--- config.mk ---
export PLATFORM = asap7
export DESIGN_NAME = seg_scan_control
export DESIGN_NICKNAME = d
export VERILOG_FILES = /design/src/rtl/seg_scan_pkg.sv /design/src/rtl/seven_seg.sv /design/src/rtl/seg_scan_control.sv
export SDC_FILE = /design/constraint.sdc
export NUM_CORES = 1
export LEC_CHECK = 0
export BUFFER_PORTS_ARGS = -buffer_cell BUFx4_ASAP7_75t_R
export CAP_MARGIN = 20
export CORE_MARGIN = 2.5
export CORE_UTILIZATION = 47
export CORNER = BC
export CTS_CLUSTER_DIAMETER = 40
export DETAILED_ROUTE_END_ITERATION = 10
export GPL_TIMING_DRIVEN = 0
export HOLD_SLACK_MARGIN = 8.0
export PLACE_DENSITY = 0.73
export SYNTH_ARGS = -nofsm -noshare
export SYNTH_HDL_FRONTEND = slang
export SYNTH_SLANG_ARGS = --single-unit
--- constraint.sdc ---
# times in ps, capacitances in fF
create_clock -name clock -period 340 [get_ports clock]
set_input_delay 85 -clock clock [delete_from_list [all_inputs] [get_ports clock]]
set_output_delay 85 -clock clock [all_outputs]
set_load 1 [all_outputs]
--- src/rtl/seg_scan_pkg.sv ---
// Shared constants and types for the multiplexed 7-segment scanner.
package seg_scan_pkg;

  localparam logic [31:0] ADDR_B0 = 32'h0000_00B0;
  localparam logic [31:0] ADDR_B4 = 32'h0000_00B4;
  localparam logic [31:0] ADDR_B8 = 32'h0000_00B8;
  localparam logic [31:0] ADDR_BC = 32'h0000_00BC;

  localparam int NUM_DIGITS = 6;

  localparam logic [6:0] SEG_BLANK = 7'h7F;
  localparam logic [5:0] DIG_OFF   = 6'h3F;

  typedef enum logic {
    ST_SHOW  = 1'b0,
    ST_BLANK = 1'b1
  } scan_state_t;

endpackage

--- src/rtl/seven_seg.sv ---
// Hex nibble to active-low 7-segment code, bit 0 = segment a.
module seven_seg (
  input  logic [3:0] nibble,
  output logic [6:0] seg
);

  // Pure lookup; segments are driven low to light.
  always_comb begin
    seg = 7'h7F;
    case (nibble)
      4'h0:    seg = ~7'h3F;
      4'h1:    seg = ~7'h06;
      4'h2:    seg = ~7'h5B;
      4'h3:    seg = ~7'h4F;
      4'h4:    seg = ~7'h66;
      4'h5:    seg = ~7'h6D;
      4'h6:    seg = ~7'h7D;
      4'h7:    seg = ~7'h07;
      4'h8:    seg = ~7'h7F;
      4'h9:    seg = ~7'h6F;
      4'hA:    seg = ~7'h77;
      4'hB:    seg = ~7'h7C;
      4'hC:    seg = ~7'h39;
      4'hD:    seg = ~7'h5E;
      4'hE:    seg = ~7'h79;
      4'hF:    seg = ~7'h71;
      default: seg = 7'h7F;
    endcase
  end

endmodule

--- src/rtl/seg_scan_control.sv ---
// Six-digit multiplexed 7-segment scan controller with a bus-written
// digit store. Optional brightness duty control under SEG_SCAN_BRIGHT_EN.
module seg_scan_control
  import seg_scan_pkg::*;
#(
  parameter int SHOW_CYC  = 1000,
  parameter int BLANK_CYC = 4
) (
  input  logic        clock,
  input  logic        resetn,
  input  logic [31:0] addr,
  input  logic [31:0] data_in,
  input  logic        output_write,
  output logic [6:0]  seg_out,
  output logic [5:0]  digit_en
);

  localparam int MAX_CYC = (SHOW_CYC > BLANK_CYC) ? SHOW_CYC : BLANK_CYC;
  // At least 3 bits so the duty comparison always has counter[2:0].
  localparam int CW = ($clog2(MAX_CYC) < 3) ? 3 : $clog2(MAX_CYC);

  scan_state_t                 state_r;
  logic [CW-1:0]               cnt_r;
  logic [2:0]                  idx_r;
  logic [NUM_DIGITS-1:0]       valid_r;
  logic [NUM_DIGITS-1:0][3:0]  nib_r;
  logic                        sel_valid_s;
  logic [3:0]                  sel_nib_s;
  logic [6:0]                  seg_code_s;
  logic                        show_en_s;
  logic                        unused_s;

`ifdef SEG_SCAN_BRIGHT_EN
  logic [2:0]                  duty_r;
`endif

  assign unused_s = ^data_in[31:8];

  // Digit store: bus writes load nibble pairs, unmapped addresses blank all.
  always_ff @(posedge clock) begin
    if (!resetn) begin
      valid_r <= {NUM_DIGITS{1'b0}};
      nib_r   <= '0;
`ifdef SEG_SCAN_BRIGHT_EN
      duty_r  <= 3'd7;
`endif
    end else if (output_write) begin
      case (addr)
        ADDR_B0: begin
          nib_r[0]     <= data_in[3:0];
          nib_r[1]     <= data_in[7:4];
          valid_r[1:0] <= 2'b11;
        end
        ADDR_B4: begin
          nib_r[2]     <= data_in[3:0];
          nib_r[3]     <= data_in[7:4];
          valid_r[3:2] <= 2'b11;
        end
        ADDR_B8: begin
          nib_r[4]     <= data_in[3:0];
          nib_r[5]     <= data_in[7:4];
          valid_r[5:4] <= 2'b11;
        end
`ifdef SEG_SCAN_BRIGHT_EN
        ADDR_BC: begin
          duty_r <= data_in[2:0];
        end
`endif
        default: begin
          valid_r <= {NUM_DIGITS{1'b0}};
        end
      endcase
    end
  end

  // Scan FSM: SHOW for SHOW_CYC cycles, BLANK for BLANK_CYC, then next digit.
  always_ff @(posedge clock) begin
    if (!resetn) begin
      state_r <= ST_SHOW;
      cnt_r   <= {CW{1'b0}};
      idx_r   <= 3'd0;
    end else begin
      case (state_r)
        ST_SHOW: begin
          if (cnt_r == CW'(SHOW_CYC - 1)) begin
            state_r <= ST_BLANK;
            cnt_r   <= {CW{1'b0}};
          end else begin
            cnt_r   <= cnt_r + {{(CW-1){1'b0}}, 1'b1};
          end
        end
        ST_BLANK: begin
          if (cnt_r == CW'(BLANK_CYC - 1)) begin
            state_r <= ST_SHOW;
            cnt_r   <= {CW{1'b0}};
            idx_r   <= (idx_r == 3'(NUM_DIGITS - 1)) ? 3'd0 : idx_r + 3'd1;
          end else begin
            cnt_r   <= cnt_r + {{(CW-1){1'b0}}, 1'b1};
          end
        end
        default: begin
          state_r <= ST_SHOW;
          cnt_r   <= {CW{1'b0}};
          idx_r   <= 3'd0;
        end
      endcase
    end
  end

  // Select the slot addressed by the scan index.
  always_comb begin
    sel_valid_s = 1'b0;
    sel_nib_s   = 4'h0;
    case (idx_r)
      3'd0:    begin sel_valid_s = valid_r[0]; sel_nib_s = nib_r[0]; end
      3'd1:    begin sel_valid_s = valid_r[1]; sel_nib_s = nib_r[1]; end
      3'd2:    begin sel_valid_s = valid_r[2]; sel_nib_s = nib_r[2]; end
      3'd3:    begin sel_valid_s = valid_r[3]; sel_nib_s = nib_r[3]; end
      3'd4:    begin sel_valid_s = valid_r[4]; sel_nib_s = nib_r[4]; end
      3'd5:    begin sel_valid_s = valid_r[5]; sel_nib_s = nib_r[5]; end
      default: begin sel_valid_s = 1'b0;       sel_nib_s = 4'h0;     end
    endcase
  end

  // Digit drive gating: continuous, or limited to the duty window.
  always_comb begin
`ifdef SEG_SCAN_BRIGHT_EN
    if (cnt_r[2:0] <= duty_r) begin
      show_en_s = 1'b1;
    end else begin
      show_en_s = 1'b0;
    end
`else
    show_en_s = 1'b1;
`endif
  end

  seven_seg u_seven_seg (
    .nibble (sel_nib_s),
    .seg    (seg_code_s)
  );

  // Registered display outputs, one cycle behind the scan/slot state.
  always_ff @(posedge clock) begin
    if (!resetn) begin
      seg_out  <= SEG_BLANK;
      digit_en <= DIG_OFF;
    end else if ((state_r == ST_SHOW) && sel_valid_s) begin
      seg_out  <= seg_code_s;
      digit_en <= show_en_s ? ~(6'b00_0001 << idx_r) : DIG_OFF;
    end else begin
      seg_out  <= SEG_BLANK;
      digit_en <= DIG_OFF;
    end
  end

endmodule

# Word-level counts from Yosys, hierarchy flattened
# Memories as Yosys holds them, arrays and structs flattened. A register that Yosys moved wholly into a read port is not among the register bits.
# Cells that the tools add are included.
[classes]
n_addsub = 2
n_eq_ne = 10
n_shift = 1
n_mux = 12
bitwise_logic = 5
n_reduce_logical = 14
[ops]
columns = ["cell", "n"]
rows = [
  ["$eq 32x8->1 const B", 3],
  ["$pmux 4 s6", 1],
  ["$mux 10", 2],
  ["$pmux 10 s2", 1],
  ["$reduce_and 2->1", 8],
  ["$pmux 2 s2", 3],
  ["$add 10x1->10 const B", 1],
  ["$eq 10x10->1 const B", 1],
  ["$eq 10x2->1 const B", 1],
  ["$eq 3x2->1 const B", 2],
  ["$eq 3x3->1 const B", 2],
  ["$not 6->6", 1],
  ["$pmux 1 s6", 1],
  ["$reduce_or 2->1", 3],
  ["$shl 1x3->6 const A", 1],
  ["$not 1->1", 4],
  ["$add 3x1->3 const B", 1],
  ["$eq 3x1->1 const B", 1],
  ["$logic_not 3->1", 1],
  ["$mux 3", 1],
  ["$mux 1", 2],
  ["$pmux 1 s2", 1],
  ["$logic_and 1x1->1", 1],
  ["$logic_not 1->1", 1],
]
[word_totals]
reg_bits = 50
rom_bits = 112
in_bits = 67
wordCells = 58
mem_count = 1
[memory_table]
columns = ["memory", "words", "word_bits", "read_ports", "rd_ports_with_merged_regs", "write_ports", "line_no", "rtl"]
rows = [
  ["(no name shown)", 16, 7, 1, 1, 0, "seven_seg.sv:10", "case (nibble)"],
]

# Longest topological paths before layout
# Gate-level depths: netlist of the first run.
[logic_depth]
word_depth = 5
ltp_mapped = 9

# Hierarchy
# From an unflattened synthesis of the first run, not the netlist that was laid out.
[hier_totals]
hier_cells = 313
hier_area_um2 = 39.643
[by_module_without_submodules]
columns = ["module", "instances", "cells_per_inst", "area_per_inst_um2", "seq_area_each_um2"]
rows = [
  ["seg_scan_control", 1, 276, 35.896, 15.746],
  ["seven_seg", 1, 37, 3.747, 0.000],
]

# Worst setup path before layout of the first run
# OpenSTA, ideal clock, no wires.
[synth_path]
path_kind = "input to register"
from = "input addr[30]"
to = "register nib_r[13] in the netlist's numbering"
arrival_ps = 266.9
slack_ps = 57.9
stages = 8
path_buffers = 2
path_cell_list = "OR4x1 -> OR5x1 -> OR4x2 -> OR4x1 -> BUFx6f -> BUFx12f -> NAND2x1 -> OA211x2"
[synth_between]
elab_chain_len = 2
[synth_lines]
columns = ["item", "line_no", "rtl"]
rows = [
  ["start, declared", "seg_scan_control.sv:11", "input logic [31:0] addr,"],
  ["$eq 32x8->1", "seg_scan_control.sv:48", "case (addr)"],
  ["$reduce_and 2->1 (no source line)", "-", ""],
  ["end, declared", "seg_scan_control.sv:26", "logic [NUM_DIGITS-1:0][3:0] nib_r;"],
]
# Every way passes these cells.
# A chain may end at the register's enable or synchronous reset.

# Worst setup path after layout of the first run
[layout_path]
from = "input addr[30]"
to = "register nib_r[18] in the netlist's numbering"
# The elaborated chain is that of the path after synthesis.

==> flow_summary_export.csv, run 1 <==
group,metric,value,unit
pwr,p_per_area,8480,nW/um^2
detailed_routing,drc,0,
place,gp_congestion,0.545,
detailed_routing,drtIter0Drc,109,
sta,max_slew.worst_pin.slew,62.2,ps
floorplan,die_y,14.0,um
detailed_routing,ant_nets,0,
pwr,combPwrFrac,0.082,
layout,nNetsFinal,418,
clock_tree,cts_buffers,5,
job,maxCapViolCount,0,
clock_tree,clkLatencyLatePin,48,ps
layout,final_cell_mix,"BUFx4, DFFHQNx1, NAND2x1",
place,io_buffers,55,
detailed_routing,dr.pass1.iters,3,
clock_tree,postCtsResizedCells,0,
pwr,irDropWorstVdd,2.58,mV
layout,antennaDiodeCount,0,
run_status,status,"complete, no violations",
floorplan,rows,32,
layout,drive_above_1_share,0.429,
sta,finalSetupViolCount,0,
hold_path,hp-class,"reg -> reg",
layout,layout_commonest_cell,"BUFx4",
sta,maxSlewViolCount,0,
floorplan,dieArea,197,um^2
clock_tree,cts_setup_buffers,0,
global_route,overflow,0,
critical_path,cp_cell_sequence,"BUFx4 > OR4x1 > OR5x1 > OR4x2 > OR3x1 > BUFx3 > BUFx4f > NAND2x1 > OA211x2",
critical_path,path_max_fanout,10,
synthesis,synth-seq-area-share,0.410,
critical_path,criticalPathCategory,"in -> reg",
critical_path,critical-path-max-stage-delay,39,ps
synthesis,synth_seq_cells,54,
pwr,switching_share,0.258,
sta,hold_viol,0,
sta,finalCritPeriodShare,0.761,
critical_path,required,374,ps
sta,max_freq,3.87,GHz
detailed_routing,vias_per_cell,6.71,
critical_path,slowest_stage,"OR4x2",
critical_path,crit_arrival,293,ps
detailed_routing,vias,2790,
global_route,grt_max_degree,20,
pwr,seqPwrFrac,0.614,
global_route,grt_use_total,0.0492,
floorplan,coreArea,77.4,um^2
floorplan,fp.dieW,14.0,um
synthesis,synthesis.nets,356,
detailed_routing,routed_wl,780,um
clock_tree,htreeDepth,2,
sta,fin_crit,259,ps
clock_tree,cts.clk_slew.worst_paths,38,ps
critical_path,startpoint_type,"input pin",
place,dp.final_hpwl,631,um
critical_path,critical-path-top-delay-family,"simple AND/OR/NAND/NOR gates",
clock_tree,cts_sinks,54,
pwr,p_int,0.294,mW
synthesis,synth_warnings,1,
clock_tree,root_buffer,"BUFx2",
pwr,power,0.396,mW
clock_tree,cts_tree,"done",
sta,rsz0062_at_grt,"no",
pwr,power_leakage,33.1,nW
floorplan,initial_utilization,0.496,
floorplan,io_pins,80,
critical_path,endpoint_kind,"flop",
layout,syn_to_final_growth,21.3,%
clock_tree,clockBufferDepth,2,
synthesis,syn_area,38.4,um^2
sta,fin_setup_tns,0,ps
global_route,grt_pass1_wl,1290,um
pwr,switchingPower,0.102,mW
sta,relSlewSlack,0.806,
sta,finalClockSkew,7.07,ps
detailed_routing,detail_route.wl_per_cell,1.88,um
pwr,power_frac_clock,0.304,
clock_tree,cts_hold_buf,0,
synthesis,synth_cell_types,34,
critical_path,worst-path-buf-inv,3,
synthesis,postSynthCellCount,289,
global_route,grt_pass1_vias,2619,
synthesis,syn_avg_cell_area,0.133,um^2
==> final timing paths <==
| path | start | end | slack (ps) | depth (start not counted) |
|---|---|---|---|---|
| max | addr[30] | nib_r[18]$_SDFFE_PN0P_ | 81 | 9 |
| min | valid_r[2]$_SDFFE_PN0P_ | valid_r[2]$_SDFFE_PN0P_ | 45 | 2 |
| max reg2reg | idx_r[0]$_SDFFE_PN0P_ | seg_out[0]$_SDFF_PN1_ | 105 | 8 |
| min reg2reg | valid_r[2]$_SDFFE_PN0P_ | valid_r[2]$_SDFFE_PN0P_ | 45 | 2 |
==> flip-flops by register name, indices dropped and copies added, names as in the netlist <==
| signal | cells |
|---|---|
| idx_r | 3 |
| valid_r | 3 |
| nib_r | 24 |
| state_r | 1 |
| seg_out | 7 |
| digit_en | 6 |
| cnt_r | 10 |
==> layout make-up <==
class,instances,area (um^2)
clock inverter,3,0.350
buffer,15,1.68
timing repair buffer,55,5.61
multi-input combinational,192,19.8
fill,416,30.8
sequential,54,15.7
tap,64,1.87
clock buffer,5,0.365
inverter,28,1.22
==> per-stage QoR <==
step	util	instance area, um^2	hold WS [ps]	std cells	setup WS, ps
floorplan	-	38.4	41.4	289	57.9
detailed placement	0.593	45.9	43.5	408	33.0
global route	0.602	46.6	48.7	416	78.6
CTS	0.602	46.6	45.5	416	83.1
global placement	0.593	45.9	42.5	408	33.2
finish	0.602	46.6	45.1	416	81.3
==> worst min-delay path, cell delays in order, from the launching register on <==
cell and delay, ps:
DFFHQNx1 42, OR3x1 13, OAI21x1 5
==> power by group through the flow <==
stage                     Sequential, mW  Clock [mW]  Combinational (mW)
final                              0.243       0.120              0.0324
after global routing               0.243       0.129              0.0338
after CTS                          0.243       0.122              0.0325
after detailed placement           0.252           0              0.0325
after global placement             0.252           0              0.0322
after floorplan                    0.252           0              0.0109
==> synthesized netlist by cell type, drive strengths merged <==
cell type,instances,area (um^2)
AO221,9,1.34
OR5,4,0.467
NAND2,39,3.41
AND5,2,0.233
OA22,1,0.146
AND2,21,1.84
OAI21,6,0.700
OA211,28,3.27
NOR2,4,0.350
DFFHQN,54,15.7
BUF,15,1.68
MAJ,1,0.131
AND4,3,0.306
XOR2,2,0.321
AO211,1,0.233
AOI221,1,0.204
NAND3,1,0.160
XNOR2,3,0.481
OR3,24,2.10
INV,28,1.22
OA33,2,0.292
AND3,9,0.787
OR2,5,0.437
OA21,6,0.612
AOI21,1,0.117
OR4,7,0.729
AO21,11,0.962
NOR3,1,0.160
==> cell families (layout without fill, tap and decap cells) <==
kind of cell             count (synthesis)  count (layout)  synth area share
flip-flops                              54              54             0.410
AND/OR/NAND/NOR                        120             120             0.286
AO/OA/AOI/OAI                           66              66             0.205
XOR/XNOR                                 5               5            0.0209
buffers and inverters                   43             106            0.0755
adder cells (fa/ha/maj)                  1               1           0.00341
==> layer usage <==
metal  global-route usage  wire, um  vias to the layer above
M7                      0         0                        -
M6                      0         0                        0
M5                0.00858        11                        0
M4                 0.0479       145                       13
M3                 0.0820       312                      148
M2                  0.105       310                     1486
M1                      -         -                     1143
(Power assumes the default switching activity.)
==> run 2, diff against run 1 <==
PLACE_DENSITY = 0.76   (was 0.73)
clock period = 210 ps   (was 340 ps; I/O delays follow)
==> run 2 against run 1 <==
Against the previous run:
- highest routed layer unchanged
- wire length is 4.4% higher
- register-to-register slack got worse by 110 ps
- the run now ends with setup timing unresolved
- largest power group unchanged
- combinational power increased by 76%
- total power rose by 63%
- worst hold slack got worse by 16 ps
- non-clock buffer count is 27 higher
- final cell count grew 6.5%
- first-iteration DRC count shrank 16%
- clock-buffer cell count unchanged
- critical path depth down 1
- global-route usage hardly changed
==> flow_summary_export.csv, run 2 (synthesis gave the netlist of run 1 again) <==
group,metric,value,unit
sta,maxSlewViolCount,0,
global_route,grt_max_degree,20,
sta,max_freq,4.69,GHz
place,gp_congestion,0.544,
clock_tree,cts_buffers,5,
detailed_routing,vias_per_cell,6.46,
layout,drive_above_1_share,0.504,
global_route,grt_use_total,0.0487,
run_status,violations,"setup timing",
layout,layout_commonest_cell,"BUFx4",
floorplan,rows,32,
layout,utilization,0.651,
sta,finalCritPeriodShare,1.02,
pwr,power_leakage,39.4,nW
job,maxCapViolCount,0,
floorplan,initial_utilization,0.496,
clock_tree,cts_tree,"done",
floorplan,fp.dieW,14.0,um
hold_path,hp-class,"in -> reg",
floorplan,die_y,14.0,um
clock_tree,cts.clk_slew.worst_paths,43,ps
pwr,power,0.644,mW
place,place_inst,408,
detailed_routing,vias,2862,
detailed_routing,ant_nets,0,
detailed_routing,detail_route.wl_per_cell,1.84,um
sta,rsz0062_at_grt,"yes",
layout,reg.largest.list,"nib_r (24), cnt_r (10), seg_out (7)",
clock_tree,root_buffer,"BUFx2",
layout,stdcell_count,443,
critical_path,crit_start,"idx_r[1]$_SDFFE_PN0P_",
detailed_routing,dr.pass1.iters,4,
hold_path,hp-start,"data_in[3]",
layout,nNetsFinal,445,
critical_path,crit_arrival,261,ps
layout,syn_to_final_growth,31.2,%
critical_path,criticalPathCategory,"reg -> reg",
detailed_routing,drtIter0Drc,92,
clock_tree,cts_hold_buf,0,
place,io_buffers,55,
sta,fin_ws,-3.44,ps
global_route,grt_pass1_vias,2643,
floorplan,io_pins,80,
floorplan,coreArea,77.4,um^2
clock_tree,clkLatencyLatePin,46,ps
global_route,overflow,0,
place,dp.final_hpwl,630,um
detailed_routing,routed_wl,814,um
clock_tree,cts_sinks,54,
layout,largest_reg_flops,24,
sta,relSlewSlack,0.866,
run_status,status,"finished, violations left",
sta,hold_ws,29.0,ps
clock_tree,clockBufferDepth,2,
sta,fin_crit,213,ps
critical_path,reg2reg_from,"idx_r[1]$_SDFFE_PN0P_",
layout,antennaDiodeCount,0,
critical_path,required,257,ps
critical_path,startpoint_type,"flop",
pwr,irDropWorstVdd,4.95,mV
pwr,p_per_area,12800,nW/um^2
sta,max_slew.worst_pin.slew,43.0,ps
place,post-place-ws,-56.0,ps
detailed_routing,drc,0,
sta,hold_viol,0,
sta,finalSetupViolCount,4,
clock_tree,htreeDepth,2,
global_route,grt_pass1_wl,1280,um
layout,largest-register,"nib_r",
layout,final_cell_mix,"BUFx4, DFFHQNx1, NAND2x1",
critical_path,endpoint_kind,"flop",
sta,finalClockSkew,5.53,ps
floorplan,dieArea,197,um^2
critical_path,path_max_fanout,6,
==> run 2: cell types whose count changed in the layout (fill, tap and decap cells not counted), sizes merged <==
cell and delta:
BUF +27, INV -1, CKINVDC +1
==> run 2: layer usage <==
metal	wire length (um)	GRT usage
M7	0	0
M6	0	0
M5	15	0.00858
M4	138	0.0451
M3	345	0.0849
M2	314	0.102
==> run 2: report_power, final <==
part | total, mW | switching (mW) | internal [mW]
clock network | 0.194 | 0.145 | 0.0491
registers | 0.393 | 0.00235 | 0.390
logic | 0.0570 | 0.0190 | 0.0380
total | 0.644 | 0.167 | 0.477
==> run 2: area by class of cell <==
class                   instances  area, um^2
fillers                       419        27.0
inverters                      28        1.28
flip-flops and latches         54        15.8
repair buffers                 82        8.16
multi-input cells             192        20.3
clock buffers                   5       0.365
well taps                      64        1.87
plain buffers                  15        2.14
clock inverters                 3       0.554
==> run 2: critical path, stage by stage (launching register included) <==
cell      delay [ps]
DFFHQNx1          54
BUFx6f            21
NAND2x2           12
OA21x2            19
NOR2x1             9
AO221x2           34
OA211x2           29
AO221x1           20
AO21x1            16
==> run 2: what timing repair did <==
action,in CTS,in global routing
gates resized for setup,14,7
setup buffers,4,21
pin swaps,4,9
gates cloned,0,2
endpoints found under the setup margin,16,15
==> run 2: path summary, 6_finish.rpt <==
| check | slack [ps] | to | depth (start not counted) |
|---|---|---|---|
| setup / recovery | -3 | seg_out[0]$_SDFF_PN1_ | 8 |
| hold / removal | 29 | nib_r[11]$_SDFFE_PN0P_ | 2 |
| setup reg to reg | -3 | seg_out[0]$_SDFF_PN1_ | 8 |
| hold reg to reg | 45 | valid_r[2]$_SDFFE_PN0P_ | 2 |
==> run 2: stage by stage <==
stage	instance area (um^2)	setup TNS, ps
detailed placement	46.2	-1223
CTS	48.0	-1.36
global route	50.4	-27.4
finish	50.4	-7.53
global placement	46.2	-1224
floorplan	38.8	-551
==> run 3, diff against run 2 <==
PLACE_DENSITY = 0.73   (was 0.76)
clock period = 200 ps   (was 210 ps; I/O delays follow)
==> run 3 against run 2 <==
Against the previous run:
- the run still ends with setup timing unresolved
- first-iteration DRC count down 28%
- non-clock buffer count up 4
- die area unchanged
- final area up 1.5%
- core utilization up 1.0 points
- sequential power up 5%
- flip-flop and latch count unchanged
- largest cell class unchanged
==> flow_summary_export.csv, run 3 (synthesis gave the netlist of run 1 again) <==
group,metric,value,unit
layout,reg.largest.list,"nib_r (24), cnt_r (10), seg_out (7)",
sta,relSlewSlack,0.848,
detailed_routing,dr_wl_m4,74,um
layout,largest_reg_flops,24,
detailed_routing,drtIter0Drc,66,
clock_tree,cts_tree,"done",
pwr,irDropWorstVdd,5.28,mV
layout,stdcell_count,447,
critical_path,reg2regPathDepth,8,
pwr,power_frac_clock,0.301,
critical_path,path_max_fanout,5,
clock_tree,clkLatencyLatePin,47,ps
clock_tree,root_buffer,"BUFx2",
sta,hold_viol,0,
floorplan,dieArea,197,um^2
critical_path,endpoint_kind,"flop",
job,maxCapViolCount,0,
place,place_inst,408,
global_route,grt_pass1_vias,2787,
critical_path,cp.depth,8,
detailed_routing,vias_per_cell,6.49,
layout,final_cell_mix,"DFFHQNx1, BUFx4, NAND2x1",
detailed_routing,drc,0,
floorplan,die_y,14.0,um
sta,fin_crit,209,ps
place,post-place-ws,-63.7,ps
pwr,combPwrFrac,0.092,
global_route,grt_pass1_wl,1360,um
sta,fin_ws,-8.58,ps
clock_tree,cts_buffers,5,
sta,finalCritPeriodShare,1.04,
global_route,grt_max_degree,20,
critical_path,crit_arrival,256,ps
place,dpl_cell_area,46.8,um^2
critical_path,critical-path-max-stage-delay,53,ps
hold_path,hp-class,"in -> reg",
pwr,p_per_area,13200,nW/um^2
clock_tree,htreeDepth,2,
pwr,switching_share,0.257,
layout,antennaDiodeCount,0,
layout,stdcell_area,51.2,um^2
layout,nNetsFinal,449,
pwr,power,0.678,mW
critical_path,cp_cell_sequence,"BUFx6f > NAND2x2 > OA21x2 > NOR2x1 > AO221x2 > OA211x2 > AO221x1 > AO21x1",
clock_tree,cts.clk_slew.worst_paths,45,ps
sta,max_freq,4.79,GHz
run_status,status,"finished, violations left",
pwr,power_leakage,40.9,nW
detailed_routing,vias,2900,
pwr,switchingPower,0.174,mW
critical_path,slowest_stage,"DFFHQNx1",
global_route,grt_use_total,0.0523,
layout,largest-register,"nib_r",
detailed_routing,routed_wl,852,um
run_status,violations,"setup timing",
floorplan,coreArea,77.4,um^2
global_route,overflow,0,
layout,syn_to_final_growth,33.2,%
sta,rsz0062_at_grt,"yes",
clock_tree,cts_sinks,54,
layout,drive_above_1_share,0.520,
layout,multi_input_area,20.4,um^2
detailed_routing,dr.pass1.iters,3,
pwr,seqPwrFrac,0.607,
critical_path,r2r_setup_slack,-9,ps
layout,final-seq-area,15.8,um^2
detailed_routing,detail_route.wl_per_cell,1.91,um
detailed_routing,dr_wl_m3,391,um
place,io_buffers,55,
floorplan,initial_utilization,0.496,
critical_path,worst-path-buf-inv,1,
floorplan,fp.dieW,14.0,um
sta,finalSetupViolCount,7,
detailed_routing,wl_m2,324,um
floorplan,io_pins,80,
sta,maxSlewViolCount,0,
critical_path,criticalPathCategory,"reg -> reg",
place,dp.final_hpwl,630,um
critical_path,startpoint_type,"flop",
floorplan,rows,32,
place,gp_congestion,0.534,
layout,layout_commonest_cell,"DFFHQNx1",
critical_path,required,248,ps
critical_path,critical-path-top-delay-family,"compound AO/OA/AOI/OAI gates",
layout,nFillCells,442,
pwr,p_int,0.504,mW
clock_tree,clockBufferDepth,2,
sta,finalClockSkew,6.20,ps
sta,max_slew.worst_pin.slew,48.7,ps
hold_path,holdPathStages,2,
detailed_routing,ant_nets,0,
[run 3: cell count changes in the layout (fill, tap and decap cells not counted), sizes merged]
| cell | change |
|---|---|
| CKINVDC | -1 |
| INV | +1 |
| BUF | +4 |
[run 3: final timing paths]
kind / end / from
max reg2reg: seg_out[0]$_SDFF_PN1_ / idx_r[1]$_SDFFE_PN0P_
min reg2reg: valid_r[2]$_SDFFE_PN0P_ / valid_r[2]$_SDFFE_PN0P_
max: seg_out[0]$_SDFF_PN1_ / idx_r[1]$_SDFFE_PN0P_
min: nib_r[20]$_SDFFE_PN0P_ / data_in[4]
[run 3: power by group through the flow]
stage | clock network (mW) | registers, mW | logic, mW
after floorplan | 0 | 0.428 | 0.0185
after global placement | 0 | 0.428 | 0.0549
after detailed placement | 0 | 0.428 | 0.0555
after CTS | 0.207 | 0.411 | 0.0616
after global routing | 0.217 | 0.412 | 0.0648
final | 0.204 | 0.412 | 0.0623
[run 3: stage by stage]
stage / TNS (ps) / hold slack [ps] / utilization
finish: -38.2 / 24.9 / 0.661
global route: -91.9 / 22.1 / 0.661
CTS: -37.6 / 26.0 / 0.648
detailed placement: -1484 / 43.7 / 0.605
global placement: -1463 / 42.7 / 0.605
floorplan: -742 / 41.4 / -
[run 3: layout make-up]
type                            count  area share
Clock buffer                        5     0.00712
Inverter                           28      0.0248
Multi-Input combinational cell    192       0.398
Buffer                             14      0.0401
Timing Repair Buffer               87       0.179
Clock inverter                      3     0.00683
Tap cell                           64      0.0364
Sequential cell                    54       0.308
[run 3: repair_timing]
item | CTS | global route
gates resized for setup | 23 | 7
pin swaps | 18 | 23
setup buffers | 17 | 9
hold buffers | 0 | 0
gates cloned | 4 | 2
endpoints found under the setup margin | 17 | 29
[run 3: routing by layer]
metal | up-vias | global-route usage | part of all wire
M1 | 1205 | - | -
M2 | 1520 | 0.108 | 0.38
M3 | 137 | 0.0989 | 0.46
M4 | 38 | 0.0237 | 0.087
M5 | 0 | 0.0259 | 0.073
M6 | 0 | 0 | 0
M7 | - | 0 | 0
[run 3: worst register-to-register path, stage by stage, from the launching register on]
cell and delay [ps]:
DFFHQNx1 53, BUFx6f 21, NAND2x2 14, OA21x2 19, NOR2x1 9, AO221x2 31, OA211x2 28, AO221x1 21
AO21x1 16
